==> config.mk <==
export PLATFORM = asap7
export DESIGN_NAME = uart_tx_arbiter_flat
export DESIGN_NICKNAME = d
export VERILOG_FILES = /design/src/rtl/uart_pkg.sv /design/src/rtl/uart_tx_arbiter_if.sv /design/src/rtl/sync_fifo.sv /design/src/rtl/uart_tx_arbiter.sv /design/src/flat_wrapper.sv
export SDC_FILE = /design/constraint.sdc
export NUM_CORES = 1
export LEC_CHECK = 0
export BUFFER_PORTS_ARGS = -buffer_cell BUFx2_ASAP7_75t_R
export CORE_ASPECT_RATIO = 1.25
export CORE_MARGIN = 1
export CORE_UTILIZATION = 32
export CORNER = TC
export CTS_CLUSTER_DIAMETER = 5
export CTS_CLUSTER_SIZE = 8
export DETAILED_ROUTE_END_ITERATION = 8
export PLACE_DENSITY = 0.49
export SLEW_MARGIN = 20
export SYNTH_ARGS = -nofsm -noshare
export SYNTH_HDL_FRONTEND = slang
export SYNTH_SLANG_ARGS = --single-unit
==> constraint.sdc <==
# times in ps, capacitances in fF
create_clock -name clock -period 630 [get_ports clock]
set_clock_uncertainty 5 [all_clocks]
set_input_delay 63 -clock clock [delete_from_list [all_inputs] [get_ports clock]]
set_output_delay 63 -clock clock [all_outputs]
set_load 0.5 [all_outputs]
==> src/rtl/uart_pkg.sv <==
// Shared types and constants for the UART transmit arbiter.
// The arbiter lets the program loader and the CPU output FIFO take turns on one sender.
package uart_pkg;

    localparam int BYTE_W = 8;

    // Boot handshake bytes that the loader sends.
    localparam logic [BYTE_W-1:0] LDR_READY = 8'h99;
    localparam logic [BYTE_W-1:0] LDR_DONE  = 8'haa;

    typedef logic [BYTE_W-1:0] byte_t;

    typedef enum logic [1:0] {
        ARB_IDLE,
        ARB_GUARD,
        ARB_DRAIN
    } arb_state_t;

    typedef enum logic {
        SRC_CPU,
        SRC_LDR
    } arb_src_t;

    // The loader normally wins. After a loader byte, a waiting FIFO byte goes first,
    // so the two sources alternate and neither can starve.
    function automatic arb_src_t pick_source(
        input logic ldr_req,
        input logic fifo_empty,
        input logic last_ldr
    );
        if (!fifo_empty && (last_ldr || !ldr_req)) begin
            return SRC_CPU;
        end
        return SRC_LDR;
    endfunction

endpackage

==> src/rtl/uart_tx_arbiter_if.sv <==
// Interface for the loader, CPU and sender connections of the UART transmit arbiter.
// The slave modport is the arbiter's side of the interface.
interface uart_tx_arbiter_if #(
    parameter int FIFO_DEPTH = 16
);
    import uart_pkg::*;

    localparam int CW = $clog2(FIFO_DEPTH) + 1;

    logic          ldr_req;
    byte_t         ldr_data;
    logic          ldr_grant;
    logic          cpu_valid;
    byte_t         cpu_data;
    logic          cpu_ready;
    logic [CW-1:0] fifo_count;
    logic          tx_busy;
    logic          tx_start;
    byte_t         sdata;

    modport master (
        output ldr_req,
        output ldr_data,
        output cpu_valid,
        output cpu_data,
        output tx_busy,
        input  ldr_grant,
        input  cpu_ready,
        input  fifo_count,
        input  tx_start,
        input  sdata
    );

    modport slave (
        input  ldr_req,
        input  ldr_data,
        input  cpu_valid,
        input  cpu_data,
        input  tx_busy,
        output ldr_grant,
        output cpu_ready,
        output fifo_count,
        output tx_start,
        output sdata
    );

endinterface

==> src/rtl/sync_fifo.sv <==
// Single-clock FIFO built on a RAM array. The head byte is held in a register so that the
// arbiter can load it into sdata on the same edge that pops it.
module sync_fifo #(
    parameter  int WIDTH = 8,
    parameter  int DEPTH = 16,
    localparam int AW    = $clog2(DEPTH),
    localparam int CW    = AW + 1
) (
    input  logic             clock,
    input  logic             reset,
    input  logic             push,
    input  logic [WIDTH-1:0] push_data,
    input  logic             pop,
    output logic [WIDTH-1:0] head,
    output logic             full,
    output logic             empty,
    output logic [CW-1:0]    count
);

    logic [WIDTH-1:0] mem [DEPTH];

    logic [AW-1:0]    wr_ptr_q, wr_ptr_d;
    logic [AW-1:0]    rd_ptr_q, rd_ptr_d;
    logic [CW-1:0]    count_q, count_d;
    logic [WIDTH-1:0] head_q, head_d;
    logic             do_push;
    logic             do_pop;

    // A full FIFO refuses the push even if a pop happens on the same edge.
    assign full    = (count_q == CW'(DEPTH));
    assign empty   = (count_q == '0);
    assign do_push = push && !full;
    assign do_pop  = pop && !empty;

    always_comb begin
        wr_ptr_d = wr_ptr_q;
        rd_ptr_d = rd_ptr_q;
        count_d  = count_q;
        if (do_push) begin
            wr_ptr_d = wr_ptr_q + AW'(1);
        end
        if (do_pop) begin
            rd_ptr_d = rd_ptr_q + AW'(1);
        end
        case ({do_push, do_pop})
            2'b10:   count_d = count_q + CW'(1);
            2'b01:   count_d = count_q - CW'(1);
            default: count_d = count_q;
        endcase
        // The RAM read is registered, so a byte written into the slot that becomes the
        // head must bypass the array.
        if (do_push && (wr_ptr_q == rd_ptr_d)) begin
            head_d = push_data;
        end else begin
            head_d = mem[rd_ptr_d];
        end
    end

    always_ff @(posedge clock) begin
        if (do_push) begin
            mem[wr_ptr_q] <= push_data;
        end
    end

    always_ff @(posedge clock) begin
        if (reset) begin
            wr_ptr_q <= '0;
            rd_ptr_q <= '0;
            count_q  <= '0;
            head_q   <= '0;
        end else begin
            wr_ptr_q <= wr_ptr_d;
            rd_ptr_q <= rd_ptr_d;
            count_q  <= count_d;
            head_q   <= head_d;
        end
    end

    assign head  = head_q;
    assign count = count_q;

endmodule

==> src/rtl/uart_tx_arbiter.sv <==
// Shares one UART sender between the program loader and the buffered CPU output bytes.
// The loader and CPU sources take turns on the sender, and all sender-facing outputs are registered.
module uart_tx_arbiter
    import uart_pkg::*;
#(
    parameter int FIFO_DEPTH = 16
) (
    input  logic               clock,
    input  logic               reset,
    uart_tx_arbiter_if.slave   bus
);

    localparam int CW = $clog2(FIFO_DEPTH) + 1;

    arb_state_t    state_q, state_d;
    byte_t         sdata_q, sdata_d;
    logic          tx_start_q, tx_start_d;
    logic          ldr_grant_q, ldr_grant_d;
    logic          last_ldr_q, last_ldr_d;

    byte_t         fifo_head;
    logic          fifo_full;
    logic          fifo_empty;
    logic          fifo_pop;
    logic [CW-1:0] fifo_count;
    arb_src_t      src;

    sync_fifo #(
        .WIDTH (BYTE_W),
        .DEPTH (FIFO_DEPTH)
    ) u_fifo (
        .clock     (clock),
        .reset     (reset),
        .push      (bus.cpu_valid),
        .push_data (bus.cpu_data),
        .pop       (fifo_pop),
        .head      (fifo_head),
        .full      (fifo_full),
        .empty     (fifo_empty),
        .count     (fifo_count)
    );

    assign src = pick_source(bus.ldr_req, fifo_empty, last_ldr_q);

    always_comb begin
        state_d     = state_q;
        sdata_d     = sdata_q;
        tx_start_d  = 1'b0;
        ldr_grant_d = 1'b0;
        last_ldr_d  = last_ldr_q;
        fifo_pop    = 1'b0;
        case (state_q)
            ARB_IDLE: begin
                // IDLE is also the state after reset, so a byte the sender is still
                // shifting out is allowed to finish before the next start.
                if (!bus.tx_busy && (bus.ldr_req || !fifo_empty)) begin
                    tx_start_d  = 1'b1;
                    sdata_d     = (src == SRC_CPU) ? fifo_head : bus.ldr_data;
                    fifo_pop    = (src == SRC_CPU);
                    ldr_grant_d = (src == SRC_LDR);
                    last_ldr_d  = (src == SRC_LDR);
                    state_d     = ARB_GUARD;
                end
            end
            // The sender may raise tx_busy one cycle late, so tx_busy is ignored here.
            ARB_GUARD: state_d = ARB_DRAIN;
            ARB_DRAIN: begin
                if (!bus.tx_busy) begin
                    state_d = ARB_IDLE;
                end
            end
            default: state_d = ARB_IDLE;
        endcase
    end

    always_ff @(posedge clock) begin
        if (reset) begin
            state_q     <= ARB_IDLE;
            sdata_q     <= '0;
            tx_start_q  <= 1'b0;
            ldr_grant_q <= 1'b0;
            last_ldr_q  <= 1'b0;
        end else begin
            state_q     <= state_d;
            sdata_q     <= sdata_d;
            tx_start_q  <= tx_start_d;
            ldr_grant_q <= ldr_grant_d;
            last_ldr_q  <= last_ldr_d;
        end
    end

    assign bus.tx_start   = tx_start_q;
    assign bus.sdata      = sdata_q;
    assign bus.ldr_grant  = ldr_grant_q;
    assign bus.cpu_ready  = !fifo_full;
    assign bus.fifo_count = fifo_count;

endmodule

==> src/flat_wrapper.sv <==
// flat-port wrapper written by rule: the top's interface ports become plain ports
module uart_tx_arbiter_flat import uart_pkg::*;
#(
    parameter int FIFO_DEPTH = 16
)
  (clock, reset, bus_ldr_req, bus_ldr_data, bus_cpu_valid, bus_cpu_data, bus_tx_busy, bus_ldr_grant, bus_cpu_ready, bus_fifo_count, bus_tx_start, bus_sdata);
  uart_tx_arbiter_if #(.FIFO_DEPTH(FIFO_DEPTH)) bus_i ();
  input  logic clock;
  input  logic reset;
  input wire logic [$bits(bus_i.ldr_req)-1:0] bus_ldr_req;
  input wire logic [$bits(bus_i.ldr_data)-1:0] bus_ldr_data;
  input wire logic [$bits(bus_i.cpu_valid)-1:0] bus_cpu_valid;
  input wire logic [$bits(bus_i.cpu_data)-1:0] bus_cpu_data;
  input wire logic [$bits(bus_i.tx_busy)-1:0] bus_tx_busy;
  output wire logic [$bits(bus_i.ldr_grant)-1:0] bus_ldr_grant;
  output wire logic [$bits(bus_i.cpu_ready)-1:0] bus_cpu_ready;
  output wire logic [$bits(bus_i.fifo_count)-1:0] bus_fifo_count;
  output wire logic [$bits(bus_i.tx_start)-1:0] bus_tx_start;
  output wire logic [$bits(bus_i.sdata)-1:0] bus_sdata;
  assign bus_i.ldr_req = bus_ldr_req;
  assign bus_i.ldr_data = bus_ldr_data;
  assign bus_i.cpu_valid = bus_cpu_valid;
  assign bus_i.cpu_data = bus_cpu_data;
  assign bus_i.tx_busy = bus_tx_busy;
  assign bus_ldr_grant = bus_i.ldr_grant;
  assign bus_cpu_ready = bus_i.cpu_ready;
  assign bus_fifo_count = bus_i.fifo_count;
  assign bus_tx_start = bus_i.tx_start;
  assign bus_sdata = bus_i.sdata;
  uart_tx_arbiter #(.FIFO_DEPTH(FIFO_DEPTH)) u_core (.clock(clock), .reset(reset), .bus(bus_i));
endmodule
# --- After elaboration in Yosys (flattened, before gate mapping) ---
# Memories as Yosys holds them, arrays and structs flattened. A register that Yosys moved wholly into a read port is not among the register bits.
# Index checks and enable logic that the tools add are counted.
totals:
  ff_bits: 26
  ramBits: 128
  input_bits: 21
  out_inout_bits: 16
  word_cells: 54
  mem_count: 1
op_classes:
  add_sub_neg: 4
  n_eq_ne: 7
  muxes: 14
  n_bitwise: 3
  n_reduce_logical: 17
memory_table:
  columns: ["name", "words", "width", "rd", "rd_ports_with_merged_regs", "wr", "line_no", "source"]
  rows:
  - ["u_core.u_fifo.mem", 16, 8, 1, 1, 1, "sync_fifo.sv:20", "logic [WIDTH-1:0] mem [DEPTH];"]
op_table:
  columns: ["op", "n"]
  rows:
  - ["$pmux 5 s2", 1]
  - ["$add 4x1->4 const B", 2]
  - ["$mux 1", 8]
  - ["$mux 8", 1]
  - ["$pmux 2 s3", 1]
  - ["$add 5x1->5 const B", 1]
  - ["$eq 5x5->1 const B", 1]
  - ["$logic_not 5->1", 1]
  - ["$sub 5x1->5 const B", 1]
  - ["$eq 2x1->1 const B", 2]
  - ["$eq 2x2->1 const B", 2]
  - ["$logic_and 1x1->1", 4]
  - ["$logic_not 1->1", 4]
  - ["$mux 2", 2]
  - ["$mux 4", 1]
  - ["$reduce_and 2->1", 2]
  - ["$not 1->1", 3]
  - ["$reduce_or 3->1", 1]
  - ["$logic_not 2->1", 1]
  - ["$logic_or 1x1->1", 2]
  - ["$ne 2x1->1 const B", 1]
  - ["$ne 2x2->1 const B", 1]
  - ["$reduce_bool 2->1", 1]
  - ["$reduce_or 2->1", 1]

# --- Longest topological paths before layout ---
# Gate-level depths: netlist of run 1.
logic_depth:
  depth_word: 11
  ltp_mapped: 11
  depth_no_buf: 10

# --- Modules after synthesis ---
# From an unflattened synthesis of run 1, not the netlist that was laid out.
unflattened:
  hier_cells: 914
  hier_area_um2: 120.999
by_module_without_submodules:
  columns: ["mod", "instances", "cells_per_inst", "area_each_um2", "seq_area_each_um2"]
  rows:
  - ["sync_fifo", 1, 822, 108.577, 43.448]
  - ["uart_tx_arbiter", 1, 92, 12.422, 3.791]

# --- Worst setup path after synthesis of run 1 ---
# No wires, ideal clock.
synth_path:
  kind: "reg-to-reg"
  from: "reg u_core.u_fifo.count_q[2] (netlist: u_core.u_fifo.count[2])"
  to: "reg u_core.u_fifo.head_q[0] (netlist: u_core.u_fifo.head[0]) (read register of u_core.u_fifo.mem)"
  setup_ps: 20.0
  arrival_time_ps: 377.6
  required_time_ps: 605.0
  slack_ps: 227.3
  stages_incl_launch_ff: 10
  path_buffers: 2
  synth_period_minus_slack_ps: 402.7
  path_cell_list: "DFFHQNx1 AND5x1 OR4x1 BUFx3 XNOR2x2 XNOR2x1 OR5x1 BUFx6f NOR2x2 OA31x2"
synth_via:
  elab_chain_len: 10
  word_cells_on_any_way: 12
  classes_between: "5 x mux; 1 x bitwise; 6 x reduce/logical"
synth_rtl:
  columns: ["item", "line_no", "source"]
  rows:
  - ["start: declaration", "sync_fifo.sv:24", "logic [CW-1:0] count_q, count_d;"]
  - ["start signal: assignment", "sync_fifo.sv:74", "count_q <= count_d;"]
  - ["$logic_not 5->1 (*)", "sync_fifo.sv:31", "assign empty = (count_q == '0);"]
  - ["$logic_not 1->1 (*)", "uart_pkg.sv:31, sync_fifo.sv:33, uart_tx_arbiter.sv:56", null]
  - ["$logic_and 1x1->1", "uart_pkg.sv:31", "if (!fifo_empty && (last_ldr || !ldr_req)) begin"]
  - ["$mux 1", "uart_pkg.sv:31", null]
  - ["$mux 1", "uart_pkg.sv:34", "return SRC_LDR;"]
  - ["$not 1->1", null, null]
  - ["$mux 1", "uart_tx_arbiter.sv:56", "if (!bus.tx_busy && (bus.ldr_req || !fifo_empty)) begin"]
  - ["$mux 1", "uart_tx_arbiter.sv:52", "case (state_q)"]
  - ["$logic_and 1x1->1 (*)", "sync_fifo.sv:33", "assign do_pop = pop && !empty;"]
  - ["$mux 4 (*)", "sync_fifo.sv:42", "if (do_pop) begin"]
  - ["end: declaration", "sync_fifo.sv:25", "logic [WIDTH-1:0] head_q, head_d;"]
# Mark *: on every way between the ends. The rest lies on a longest branch, timed or not.
# A chain may end at the register's enable or synchronous reset.

# --- Worst setup path in the final report of run 1 ---
layout_path:
  from: "reg u_core.u_fifo.count_q[2] (netlist: u_core.u_fifo.count[2])"
  to: "reg u_core.u_fifo.head_q[5] (netlist: u_core.u_fifo.head[5]) (read register of u_core.u_fifo.mem)"
# The elaborated chain is that of the path after synthesis.

==> summary.md, run 1 <==
The flow ran to the end, and the final reports show no timing, DRC or antenna violations. The largest single stage delay on the critical path is 107 ps. The final net count is 934. Setup repair after global routing left no endpoint under its margin. The fraction of power spent switching nets is 0.3011. Cell internal power was estimated by the tool at 0.0008143 W.

Summing all multi-input logic gate instances after layout gives 67.00 um2. The portion of total power attributed to the clock network was 0.348; the filler cell count in the final layout was 1727. In this run the horizontal extent of the chip is 19.50 um. Counting every net in the synthesized netlist gives 955. The overall track demand over capacity in global routing was 0.07595; the average footprint of a synthesized cell was 0.1314 um2. TritonCTS built the clock tree. Data on the critical path arrives at its endpoint at 573 ps.

For the H-tree level count, the log shows 4. The primary flip-flop cell chosen by synthesis mapping is DFFHQNx1_ASAP7_75t_R. The run gives 2 as the maximum number of buffers from clock root to sink. Largest driver fanout on the critical path: 44. The slowest stage of the critical path belongs to the cell XNOR2x2_ASAP7_75t_R.

Synthesis produced 932 cells. The detailed-route wire length is 2871 um. The tightest hold path in the finished design has a slack of 9.712 ps.

The number of gates resized after CTS was 0. The layout overhead on the synthesized area was 8.417%. The logs give 7403 for the via count of the first global-routing pass and 162 for the CTS sink count.

The final period utilization works out to 0.8161. Post-route DRC violation count: 0. The run gives 0.3251 as the starting utilization of the core area. The routed design could run at a clock period as short as 514.1 ps.

The floorplan step set the die height to 23.87 um. Summed over all instances, the cell type with the most area after synthesis is DFFHQNx1_ASAP7_75t_R. The tools report the achievable frequency as 1945 MHz. Sorting the synthesized cells by how often they occur yields DFFHQNx1_ASAP7_75t_R, AO21x1_ASAP7_75t_R, NOR2x1_ASAP7_75t_R. The switching power summed over all nets came out at 0.0003509 W. Area share of the leading cell type in the synthesized netlist: 0.3857. The worst path buffer plus inverter count was 0. Summing all flip-flop and latch instances after layout gives 47.25 um2. The core region is 376.7 um2. The tools report the proportion of synthesized chip area in sequential cells as 0.3857. The worst-margin pin slew works out to 234.3 ps. Summing every instance area after synthesis gives 122.5 um2.

The first global-routing pass estimated 4319 um of wire. The final weighted congestion in routability-driven placement is 0.5618, and the post-CTS setup buffer count is 0. In the post-route analysis, the smallest setup slack over all paths is 115.9 ps.

The fraction of registers with async set or reset after synthesis is 0. Worst-case setup slack after placement: 133.0 ps. The flop and latch count out of synthesis was 162; the via count normalized by instance count was 7.474. The tool flagged a number of max-cap violations equal to 0. The wire-length estimate of the detail-placed layout is 1917 um. The power density relative to cell area came out at 8776 nW/um2.

The tools report the type of element capturing the critical path as a register. Sorting the synthesized cells by area gives the leading types as DFFHQNx1_ASAP7_75t_R, AO21x1_ASAP7_75t_R, NOR2x1_ASAP7_75t_R. In this run, CTS created clock tree buffers numbering 17. The most frequent cell after synthesis is DFFHQNx1_ASAP7_75t_R. Buffer type at the clock tree root: BUFx8_ASAP7_75t_R.

Traced cell by cell, the critical path runs through AND5x1 -> OR4x1 -> XNOR2x2 -> OA221x2 -> OA211x2 -> AOI211x1 -> OA31x2. The run gives 37 as the number of top-level pins. The tools report the proportion of power drawn by flip-flops and latches as 0.392. The max-slew violation total from the final report is 0, and the number of violations reported at the end of detailed-routing iteration 0 is 138.

The worst setup path is of the register to register kind. Setup violations remaining at the end of the flow were counted as 0. The startpoint class of the critical path is a register.

The clock network latency to the later pin of the worst-skew pair is 87 ps. For the relative max-transition margin, the log shows 0.2679. The tightest min-delay check is of the primary input to register type.

In this run the cell area measured after placement is 124.2 um2. Part of the power in combinational logic: 0.260. During placement, the flow inserted port buffers numbering 36. The overflow left after global routing came out at 0.

The clock transition at the registers of the reported paths came out at 14 ps. The run gives 116.9 nW as the static leakage. Summing all non-filler instances in the final layout gives an area of 132.8 um2. STA puts the critical path data required time at 689 ps.

Total number of placement rows: 80. For this run, the detailed router's first-pass iteration total came to 4. The share of cells above drive strength 1 was 0.2110; the area enclosed by the die boundary was 465.4 um2. The tools report the final-report hold violation count as 0. The repair_antennas step left the layout with diodes totalling 0. Summed over all failing endpoints, the final setup total negative slack is 0 ps. The largest net degree at the start of global routing is 45. The total of warnings raised by yosys came out at 1. Post-route antenna net violation count: 0. The number of different library cells used by synthesis comes to 36. The worst-case IR drop observed on VDD is 0.002617 V.

Dividing the detail-routed wire length by the instance count gives 2.649 um. Cell family contributing the most delay on the critical path: compound AO/OA/AOI/OAI gates. Summing over every cut layer, the via total after detailed routing is 8102.
## metal layers
metal  vias to the layer above  track usage  wire (um)
M2                        4552       0.1721       1229
M1                        3192            -          -
M3                         329       0.1622       1463
M5                           0      0.01586         37
M6                           0            0          0
M7                           -            0          0
M4                          29      0.01694        141
## worst reg2reg max path, stage by stage (launching register included)
cell	delay, ps
DFFHQNx1_ASAP7_75t_R	77
AND5x1_ASAP7_75t_R	56
OR4x1_ASAP7_75t_R	64
XNOR2x2_ASAP7_75t_R	108
OA221x2_ASAP7_75t_R	93
OA211x2_ASAP7_75t_R	36
AOI211x1_ASAP7_75t_R	19
OA31x2_ASAP7_75t_R	33
## final cells by class
cell class | instances | share of cell area
multi-input cells | 641 | 0.5046
flip-flops and latches | 162 | 0.3559
inverters | 43 | 0.01427
clock buffers | 24 | 0.05578
well taps | 160 | 0.03514
clock inverters | 8 | 0.008126
repair buffers | 46 | 0.02624
## sequential cells by signal, indices dropped and copies added, names as in the netlist
name	flops
u_core.u_fifo.head	8
u_core.u_fifo.wr_ptr_q	4
u_core.bus.tx_start	1
u_core.u_fifo.rd_ptr_q	4
u_core.last_ldr_q	1
u_core.u_fifo.count	5
u_core.u_fifo.mem	128
u_core.bus.ldr_grant	1
u_core.state_q	2
u_core.bus.sdata	8
## power groups by stage
| stage | sequential, W | clock [W] | combinational [W] |
|---|---|---|---|
| 4_1_cts | 0.000458 | 0.000409 | 0.000305 |
| 2_1_floorplan | 0.000453 | 0 | 0.000280 |
| 3_3_place_gp | 0.000468 | 0 | 0.000303 |
| 3_5_place_dp | 0.000467 | 0 | 0.000303 |
| 6_report | 0.000457 | 0.000405 | 0.000303 |
| 5_1_grt | 0.000461 | 0.000419 | 0.000319 |
## what timing repair did
item / in CTS / in global routing
endpoints found under the hold margin: 0 / 1
endpoints found under the setup margin: 0 / 0
hold buffers: 0 / 1
## metrics by stage
step | power, W | utilization | cells
finish | 0.001165 | 0.3524 | 1084
global route | 0.001199 | 0.3524 | 1084
CTS | 0.001172 | 0.3522 | 1083
detailed placement | 0.0007702 | 0.3297 | 1051
global placement | 0.0007704 | 0.3297 | 1051
floorplan | 0.0007328 | - | 932
## placed cells by master, fill, tap and decap left out, types with 13 or more instances in the layout
| cell type | synthesis | final |
|---|---|---|
| AND2x2_ASAP7_75t_R | 24 | 24 |
| AND3x1_ASAP7_75t_R | 47 | 47 |
| AND4x1_ASAP7_75t_R | 14 | 14 |
| AO21x1_ASAP7_75t_R | 159 | 159 |
| AOI21x1_ASAP7_75t_R | 16 | 16 |
| BUFx16f_ASAP7_75t_R | 0 | 16 |
| BUFx2_ASAP7_75t_R | 84 | 39 |
| DFFHQNx1_ASAP7_75t_R | 162 | 161 |
| INVx1_ASAP7_75t_R | 43 | 42 |
| NAND2x1_ASAP7_75t_R | 75 | 75 |
| NOR2x1_ASAP7_75t_R | 139 | 139 |
| OA221x2_ASAP7_75t_R | 18 | 18 |
| OA222x2_ASAP7_75t_R | 13 | 13 |
| OA31x2_ASAP7_75t_R | 16 | 16 |
| OR3x1_ASAP7_75t_R | 33 | 33 |
| XNOR2x2_ASAP7_75t_R | 13 | 13 |
## worst paths after layout
| check | startpoint | slack, ps | cells after the start | end |
|---|---|---|---|---|
| worst max register to register | u_core.u_fifo.count[2]$_SDFFE_PP0P_ | 116 | 7 | u_core.u_fifo.head[5]$_SDFF_PP0_ |
| worst max-delay path | u_core.u_fifo.count[2]$_SDFFE_PP0P_ | 116 | 7 | u_core.u_fifo.head[5]$_SDFF_PP0_ |
| worst min register to register | u_core.u_fifo.head[2]$_SDFF_PP0_ | 59 | 2 | u_core.bus.sdata[2]$_SDFFE_PP0P_ |
| worst min-delay path | reset | 10 | 2 | u_core.state_q[1]$_SDFFE_PP0P_ |
## cell families (layout without fill, tap and decap cells)
family                   count (synthesis)  count (layout)  share of synthesized area
AO/OA/AOI/OAI                          274             274                     0.2681
flip-flops                             162             162                     0.3857
XOR/XNOR                                14              14                    0.01845
buffers and inverters                  129             121                    0.06726
adder cells (fa/ha/maj)                  2               2                   0.003333
AND/OR/NAND/NOR                        351             351                     0.2571
(Power assumes the default switching activity.)
==> run 2, diff against run 1 <==
ABC_AREA = 1   (was unset)
clock period = 510 ps   (was 630 ps; I/O delays follow)
==> summary.md, run 2 <==
The flow ran to the end, and the final reports show no timing, DRC or antenna violations. Ranked by instance count, the synthesized netlist is headed by DFFHQNx1_ASAP7_75t_R, AO21x1_ASAP7_75t_R, INVx1_ASAP7_75t_R. The logs give 130.4 um2 (+6.5%) for the combined area of all synthesized cells and 0 (unchanged) for the final-report hold violation count. The tools report the starting utilization of the core area as 0.3235 (-0.001550). Setup repair after global routing left no endpoint under its margin. The worst-margin pin slew works out to 158.0 ps (-76.25 ps).

The worst stage delay on the critical path is 73 ps (-34 ps), and the total clock buffers created by CTS is 17 (unchanged). The M3 routed wirelength is 1611 um (+10%). The root buffer cell chosen for the clock tree is BUFx8_ASAP7_75t_R. For this design, the slowest cell found on the critical path is DFFHQNx1_ASAP7_75t_R. The time the worst path needs with I/O delays and setup came out at 457.6 ps (-56.47 ps). The library cells used most frequently in the layout, excluding fill and tap cells, are DFFHQNx1_ASAP7_75t_R, AO21x1_ASAP7_75t_R, INVx1_ASAP7_75t_R. The count of endpoints failing setup in the final report was 0 (unchanged). The filler cell count in the final layout was 1927 (+12%). The number of violations reported at the end of detailed-routing iteration 0 came out at 156 (+13%).

The horizontal extent of the die is 20.05 um (+2.9%), and the share of cells above drive strength 1 is 0.1745 (-0.03659). The fraction of registers with async set or reset after synthesis is 0 (unchanged), and the first-pass GRT wire length is 4546 um (+5.3%). The clock network latency to the later pin of the worst-skew pair is 80 ps (-7 ps), and the final period utilization is 0.8973 (+0.08128). The number of distinct standard cells referenced by the synthesized netlist is 31 (-14%).

Total of buffers placed on input and output ports: 36 (unchanged). Instance area at placement: 134.1 um2 (+7.9%). The tools report the placeable core region as 403.0 um2 (+7.0%). The logs give 129.6 nW (+11%) for the static leakage and 1998 um (+4.2%) for the final HPWL from detailed placement.

The tools report the final weighted congestion in routability-driven placement as 0.5461 (-2.8%). The library cell used most frequently in the layout, excluding fill and tap cells, is DFFHQNx1_ASAP7_75t_R. For the antenna diode count, the log shows 0 (unchanged). The post-route DRC violation count was 0 (unchanged).

The tools report the maximum ir drop on the vdd rail as 0.002915 V (+11%). The height of the die was 24.57 um (+2.9%). The signal on the critical path passes through AND2x2 -> NAND2x1 -> OAI21x1 -> OAI21x1 -> BUFx10 -> BUFx24 -> AO21x1 -> AOI21x1 -> OAI21x1 -> AOI21x1 -> NOR3x1 -> NOR2x2.

The number of flip-flops under the largest register name came out at 128 (unchanged). DFFHQNx1_ASAP7_75t_R is the most common cell in the netlist. For the overall track demand over capacity in global routing, the log shows 0.07479 (-0.001162). Via count of the first global-routing pass: 7722 (+4.3%).

The layout overhead on the synthesized area was 9.048%. The total negative setup slack was 0 ps (unchanged). Largest driver fanout on the critical path: 62 (+41%). The tools report the count of placed standard cells including taps as 1183 (+13%). The area share of the leading cell type in the synthesized netlist is 0.3623 (-0.02338), and the H-tree level count is 4 (unchanged).

The total of warnings raised by yosys is 1 (unchanged). For the worst slack on hold paths, the log shows 5.952 ps (-3.759 ps). For the hold buffer count at CTS, the log shows 2 (+2). The worst setup path is of the register to register kind.

The run gives 0.3623 (-0.02338) as the proportion of synthesized chip area in sequential cells. The power density relative to cell area was 8777 nW/um2 (about the same). The final worst-path setup slack was 52.36 ps (-63.53 ps).

The maximum number of buffers from clock root to sink is 2 (unchanged). The number of max-cap violations came out at 0 (unchanged). The run gives 37 (unchanged) as the number of top-level pins. Cell family contributing the most delay on the critical path: compound AO/OA/AOI/OAI gates.

The largest net degree at the start of global routing was 75 (+67%); the achievable frequency was 2185 MHz (+12%). The routed length on M4 is 100 um (-29%), and the average footprint of a synthesized cell is 0.1261 um2 (-4.0%). The worst endpoint required time is 568 ps (-120 ps). The max-slew violation total from the final report came out at 0 (unchanged). The routed length per placed instance was 2.462 um (-7.1%).

The cell that appears most often on the critical path is OAI21x1_ASAP7_75t_R. The tools report the post-CTS setup buffer count as 0 (unchanged). The relative max-transition margin is 0.5062 (+0.2383). Clock transition at the registers of the reported paths: 13 ps (about the same). Post-synthesis cell type with the largest combined area: DFFHQNx1_ASAP7_75t_R. The total of cells resized after clock tree synthesis is 0 (unchanged), and the total number of placement rows is 83 (+3.8%). The most used flip-flop cell after synthesis is DFFHQNx1_ASAP7_75t_R.

The total non-filler cell area in the finished layout was 142.2 um2 (+7.1%); the routed length on M2 was 1229 um (unchanged). The gate count after technology mapping was 1034 (+11%); the flop and latch count out of synthesis was 162 (unchanged). The logs give 1062 (+14%) for the final net count and 492.6 um2 (+5.8%) for the area enclosed by the die boundary.

Overflow left after global routing: 0 (unchanged). The via count normalized by instance count works out to 7.012 (-6.2%). The tools report the startpoint class of the critical path as a register.

The number of search-and-repair iterations in the first detailed-routing pass was 3 (-1); the CTS sink count was 162 (unchanged). Via count: 8519 (+5.1%). After synthesis, the cell types taking the most area are DFFHQNx1_ASAP7_75t_R, AO21x1_ASAP7_75t_R, NAND3x1_ASAP7_75t_R.

The worst setup path is captured at a register. TritonCTS built the clock tree. The worst path buffer plus inverter count is 2 (+2), and the post-route antenna net violation count is 0 (unchanged). Ranked by flip-flop count, first place goes to u_core.u_fifo.mem. For the worst-case setup slack after placement, the log shows 78.01 ps (-55.04 ps). The kind of path behind the tightest hold check was primary input to register. The logs give 2991 um (+4.2%) for the detailed-route wire length and 1215 (+12%) for the number of non-filler instances in the completed layout. The critical path data arrival time is 516 ps (-57 ps).

Number of nets produced by synthesis: 1057 (+11%).
==> run 2: cell count changes in the layout (fill, tap and decap cells not counted), sizes merged, moves of 15 or more <==
| cell | change |
|---|---|
| AND3 | +43 |
| AO21 | -26 |
| AOI21 | +71 |
| BUF | +15 |
| INV | +89 |
| NAND3 | +66 |
| NOR2 | -89 |
| OA21 | +44 |
| OA221 | -18 |
| OA31 | -16 |
| OAI21 | +63 |
| OR3 | -32 |
==> run 2: routing by layer <==
layer	up-vias	track usage	share of wire
M7	-	0	0
M6	0	0	0
M1	3437	-	-
M5	0	0.01764	0.016
M2	4809	0.1644	0.41
M3	239	0.1646	0.54
M4	34	0.01360	0.033
==> run 2: cell families after synthesis <==
group / synth area share
compound gates: 0.2766
xor+xnor: 0.002460
fa+ha+maj: 0.003131
buf+inv: 0.09271
flops: 0.3623
simple gates: 0.2628
==> run 2: worst paths after layout <==
kind | depth (start not counted) | to | start | slack [ps]
max | 12 | u_core.u_fifo.head[5]$_SDFF_PP0_ | u_core.u_fifo.count[3]$_SDFFE_PP0P_ | 52
min | 3 | u_core.bus.sdata[7]$_SDFFE_PP0P_ | bus_ldr_data[7] | 6
max reg2reg | 12 | u_core.u_fifo.head[5]$_SDFF_PP0_ | u_core.u_fifo.count[3]$_SDFFE_PP0P_ | 52
min reg2reg | 2 | u_core.u_fifo.mem[10][5]$_DFFE_PP_ | u_core.u_fifo.mem[10][5]$_DFFE_PP_ | 61
==> run 2: report_power, final <==
part | total [W] | switching (W) | internal (W) | leakage [nW]
Clock | 0.000466 | 0.000166 | 0.000300 | 11.7
Sequential | 0.000468 | 0.0000211 | 0.000447 | 35.6
Combinational | 0.000313 | 0.000187 | 0.000126 | 82.3
==> run 2: layout make-up <==
type | count | area [um2] | area share
multi-input combinational | 663 | 71.05 | 0.4997
sequential | 162 | 47.24 | 0.3323
clock buffer | 24 | 7.115 | 0.05005
tap | 166 | 4.841 | 0.03405
inverter | 134 | 5.992 | 0.04215
timing repair buffer | 61 | 5.540 | 0.03897
clock inverter | 5 | 0.3937 | 0.002769
==> run 2: tightest hold or removal path, stage by stage <==
cell and delay, ps:
BUFx2_ASAP7_75t_R 15, BUFx2_ASAP7_75t_R 17, AO21x1_ASAP7_75t_R 19
==> run 2: through the flow <==
step / utilization / total power (W)
floorplan: - / 0.0007459
global placement: 0.3327 / 0.0007883
detailed placement: 0.3327 / 0.0007882
CTS: 0.3517 / 0.001251
global route: 0.3528 / 0.001284
finish: 0.3528 / 0.001248
==> run 3, diff against run 2 <==
SYNTH_HIERARCHICAL = 1   (was unset)
SYNTH_MINIMUM_KEEP_SIZE = 0   (was unset)
==> summary.md, run 3 <==
The run finished with clean final reports. Yosys attributes the largest share of cell area to DFFHQNx1_ASAP7_75t_R, AOI21x1_ASAP7_75t_R, NAND2x1_ASAP7_75t_R. The total of warnings raised by yosys is 34 (+33), and the flop and latch count out of synthesis is 162 (unchanged). The post-route DRC violation count was 0 (unchanged). Power density relative to cell area: 9243 nW/um2 (+5.3%). The primary flip-flop cell chosen by synthesis mapping is DFFHQNx1_ASAP7_75t_R. The simple-gate share of the synthesized area works out to 0.1957 (-0.06714). The via count is 8130 (-4.6%), and the fraction of registers with async set or reset after synthesis is 0 (unchanged).

The tools report the static leakage as 131.0 nW (+1.1%). Via count normalized by instance count: 6.902 (-1.6%). In this run the critical register-to-register path is launched from u_core/u_fifo/count[1]$_SDFFE_PP0P_.

The final period utilization works out to 0.9581 (+0.06081). The largest individual stage delay along the critical path comes from the cell DFFHQNx1_ASAP7_75t_R. The logs give 0.07331 (-0.001473) for the overall track demand over capacity in global routing and 0.377 (+0.002) for the proportion of power drawn by flip-flops and latches.

The post-route antenna net violation count is 0 (unchanged), and the routed length per placed instance is 2.399 um (-2.5%). Worst path buffer plus inverter count: 4 (+2). For the total negative setup slack, the log shows 0 ps (unchanged). The post-synthesis cell type with the largest combined area is DFFHQNx1_ASAP7_75t_R.

The dominant combinational cell family by area after synthesis was compound AO/OA/AOI/OAI gates. The kind of cell with the highest combined delay along the critical path is simple AND/OR/NAND/NOR gates. Max-slew violation total from the final report: 0 (unchanged). By instance count, the cell type seen most on the critical path is AOI21x1_ASAP7_75t_R. The critical path data arrival time was 554 ps (+37 ps); the average footprint of a synthesized cell was 0.1267 um2 (+0.46%). The signal on the critical path passes through NAND2x1 -> NOR3x2 -> INVx8 -> OAI21x1 -> NOR2x2 -> AND2x4 -> INVx5 -> AOI21x1 -> BUFx3 -> NAND2x2 -> NAND2x2 -> BUFx10 -> AOI21x1 -> OAI21x1 -> AOI21x1 -> OAI21x1 -> AOI21x1. The number of max-cap violations was 0 (unchanged); the relative max-transition margin was 0.3630 (-0.1432).

The detailed-route wire length was 2826 um (-5.5%). The timing startpoint of the critical path is u_core/u_fifo/count[1]$_SDFFE_PP0P_. The number of cells on the critical path was 17 (+5); the H-tree level count was 4 (unchanged). The logs give 1015 (-4.0%) for the number of nets produced by synthesis and 139.1 um2 (-2.2%) for the total non-filler cell area in the finished layout. The logs give 17 (unchanged) for the total clock buffers created by CTS and 80 (-49%) for the number of violations reported at the end of detailed-routing iteration 0. STA classifies the critical path startpoint as a register. The clock transition at the registers of the reported paths is 15 ps (+2 ps). The tightest min-delay check is of the primary input to register type. The worst setup path is captured at a register. Most frequent standard cell in the layout excluding fill and tap cells: DFFHQNx1_ASAP7_75t_R.

For the part of the power in combinational logic, the log shows 0.212 (-0.039). The total number of placement rows is 81 (-2.4%), and the length in cells of the worst reg-to-reg path is 17 (+5). Counting instances in the post-synthesis netlist gives the leading cell types as DFFHQNx1_ASAP7_75t_R, NAND2x1_ASAP7_75t_R, AOI21x1_ASAP7_75t_R. The maximum number of buffers from clock root to sink came out at 2 (unchanged). Share of cells above drive strength 1: 0.2264 (+0.05193). CTS sink count: 162 (unchanged). The fraction of power spent switching nets is 0.2829 (-0.01682), and the number of search-and-repair iterations in the first detailed-routing pass is 4 (+1).

The tools report the filler cell count in the final layout as 1853 (-3.8%). The horizontal extent of the die is 19.73 um (-1.6%). The tools report the proportion of synthesized chip area in sequential cells as 0.3756 (+0.01323).

The most common cell in the synthesized netlist is DFFHQNx1_ASAP7_75t_R. The overflow left after global routing was 0 (unchanged). The time the worst path needs with I/O delays and setup came out at 488.7 ps (+31.01 ps).

TritonCTS built the clock tree. The area share of the leading cell type in the synthesized netlist was 0.3756 (+0.01323). The logs give 0.0009217 W (+5.5%) for the internal cell power and 129.9 um2 (-3.1%) for the instance area at placement. Final net count: 1025 (-3.5%). The worst stage delay on the critical path is 65 ps (-7 ps).

The total of buffers placed on input and output ports is 36 (unchanged). The count of endpoints failing setup in the final report came out at 0 (unchanged). The worst-margin pin slew came out at 203.9 ps (+45.84 ps). Largest driver fanout on the critical path: 41 (-34%).

The tree is rooted in a BUFx8_ASAP7_75t_R. Fraction of the mapped netlist area in compound gates: 0.3336 (+0.05704). The run gives 125.8 um2 (-3.5%) as the combined area of all synthesized cells. The height of the die is 24.17 um (-1.6%). The tools report the final weighted congestion in routability-driven placement as 0.5707 (+4.5%).

The logs give 0.411 (+0.037) for the portion of total power attributed to the clock network and 4300 um (-5.4%) for the first-pass GRT wire length. The share of the core filled with cells in the final layout was 0.3601 (+0.007340); the layout overhead on the synthesized area was 10.57%. The tools report the antenna diode count as 0 (unchanged). The register with the most flip-flops is u_core/u_fifo/mem. Reg-to-reg endpoint: u_core/u_fifo/head[5]$_SDFF_PP0_. The number of flip-flops under the largest register name was 128 (unchanged). The xor and xnor area share after synthesis works out to 0.003825 (+0.001365). The adder-cell area share of the yosys netlist came out at 0.001623 (-0.001508). The gate count after technology mapping was 993 (-4.0%); the switching power summed over all nets was 0.0003636 W (-2.8%).

For the hold buffer count at CTS, the log shows 0 (-2). The capturing element of the worst setup path was u_core/u_fifo/head[5]$_SDFF_PP0_. The top cell types in the final layout, fill and taps aside, are DFFHQNx1_ASAP7_75t_R, NAND2x1_ASAP7_75t_R, AOI21x1_ASAP7_75t_R. Number of top-level pins: 37 (unchanged). The placeable core region was 386.2 um2 (-4.2%).

Setup repair after global routing left no endpoint under its margin. The reg2reg setup slack came out at 21 ps (-31 ps). The tools report the starting utilization of the core area as 0.3257 (+0.002181). The largest net degree at the start of global routing is 66 (-12%), and the area enclosed by the die boundary is 476.8 um2 (-3.2%).

By startpoint and endpoint, the worst setup path is classified as register to register. The tools report the final-report hold violation count as 0 (unchanged). The via count of the first global-routing pass came out at 7512 (-2.7%).

The maximum ir drop on the vdd rail was 0.003138 V (+7.7%); the clock network latency to the later pin of the worst-skew pair was 80 ps (about the same). Number of stages on the worst hold path: 2 (-1). The final HPWL from detailed placement is 1943 um (-2.8%), and the achievable frequency is 2046 MHz (-6.3%). The tools report the worst endpoint required time as 575 ps (+6 ps). The number of distinct standard cells referenced by the synthesized netlist was 33 (+6.5%).
[run 3: cell types whose count changed after synthesis, moves of 30 or more]
cell,previous run,this run
AO21x1_ASAP7_75t_R,133,53
NAND2x1_ASAP7_75t_R,73,150
OA21x2_ASAP7_75t_R,50,98
AND3x1_ASAP7_75t_R,90,52
AOI21x1_ASAP7_75t_R,87,122
OAI21x1_ASAP7_75t_R,64,94
NAND3x1_ASAP7_75t_R,66,14
[run 3: power groups by stage]
stage | registers, W | logic (W) | clock network, W
after CTS | 0.000485 | 0.000273 | 0.000535
after global placement | 0.000496 | 0.000272 | 0
after detailed placement | 0.000496 | 0.000272 | 0
final | 0.000485 | 0.000272 | 0.000528
after global routing | 0.000487 | 0.000287 | 0.000546
after floorplan | 0.000490 | 0.000245 | 0
[run 3: per-stage QoR]
| step | power [W] | hold slack (ps) | setup slack [ps] | cells |
|---|---|---|---|---|
| final | 0.001285 | 1.826 | 21.35 | 1178 |
| after global routing | 0.001320 | 1.783 | 0.1222 | 1178 |
| after global placement | 0.0007676 | 56.95 | 14.73 | 1146 |
| after CTS | 0.001293 | 1.130 | 9.730 | 1178 |
| after floorplan | 0.0007352 | 43.41 | -20.48 | 993 |
| after detailed placement | 0.0007674 | 57.88 | 13.66 | 1146 |
[run 3: cells by family after synthesis]
| logic type | after synthesis |
|---|---|
| XOR/XNOR | 3 |
| AO/OA/AOI/OAI | 380 |
| buffers and inverters | 187 |
| adder cells (fa/ha/maj) | 1 |
| flip-flops | 162 |
| AND/OR/NAND/NOR | 260 |
[run 3: per-layer routing]
| layer | wire, um | global-route usage | up-vias |
|---|---|---|---|
| M1 | - | - | 3285 |
| M2 | 1213 | 0.1687 | 4585 |
| M3 | 1455 | 0.1571 | 234 |
| M4 | 122 | 0.01531 | 26 |
| M5 | 34 | 0.01296 | 0 |
| M6 | 0 | 0 | 0 |
| M7 | 0 | 0 | - |
[run 3: worst min path at each step]
| stage | startpoint | to | slack, ps |
|---|---|---|---|
| 2_1_floorplan | reset | u_core/u_fifo/rd_ptr_q[0]$_SDFF_PP0_ | 43 |
| 5_1_grt | reset | u_core/bus.sdata[4]$_SDFFE_PP0P_ | 2 |
| 4_1_cts | reset | u_core/bus.sdata[4]$_SDFFE_PP0P_ | 1 |
| 6_report | reset | u_core/bus.sdata[4]$_SDFFE_PP0P_ | 2 |
| 3_5_place_dp | u_core/u_fifo/count[1]$_SDFFE_PP0P_ | u_core/u_fifo/count[1]$_SDFFE_PP0P_ | 58 |
| 3_3_place_gp | u_core/u_fifo/count[1]$_SDFFE_PP0P_ | u_core/u_fifo/count[1]$_SDFFE_PP0P_ | 57 |
[run 3: what timing repair did]
item	in CTS	in global routing
setup endpoints to repair	0	8
setup buffers	0	0
resized for setup	0	5
[run 3: final cells by class]
| cell class | count | area (um2) | area share |
|---|---|---|---|
| Clock buffer | 27 | 8.384 | 0.06028 |
| Clock inverter | 5 | 0.4228 | 0.003040 |
| Inverter | 115 | 5.322 | 0.03826 |
| Multi-Input combinational cell | 644 | 67.65 | 0.4864 |
| Sequential cell | 162 | 47.24 | 0.3397 |
| Tap cell | 162 | 4.724 | 0.03397 |
| Timing Repair Buffer | 63 | 5.336 | 0.03837 |
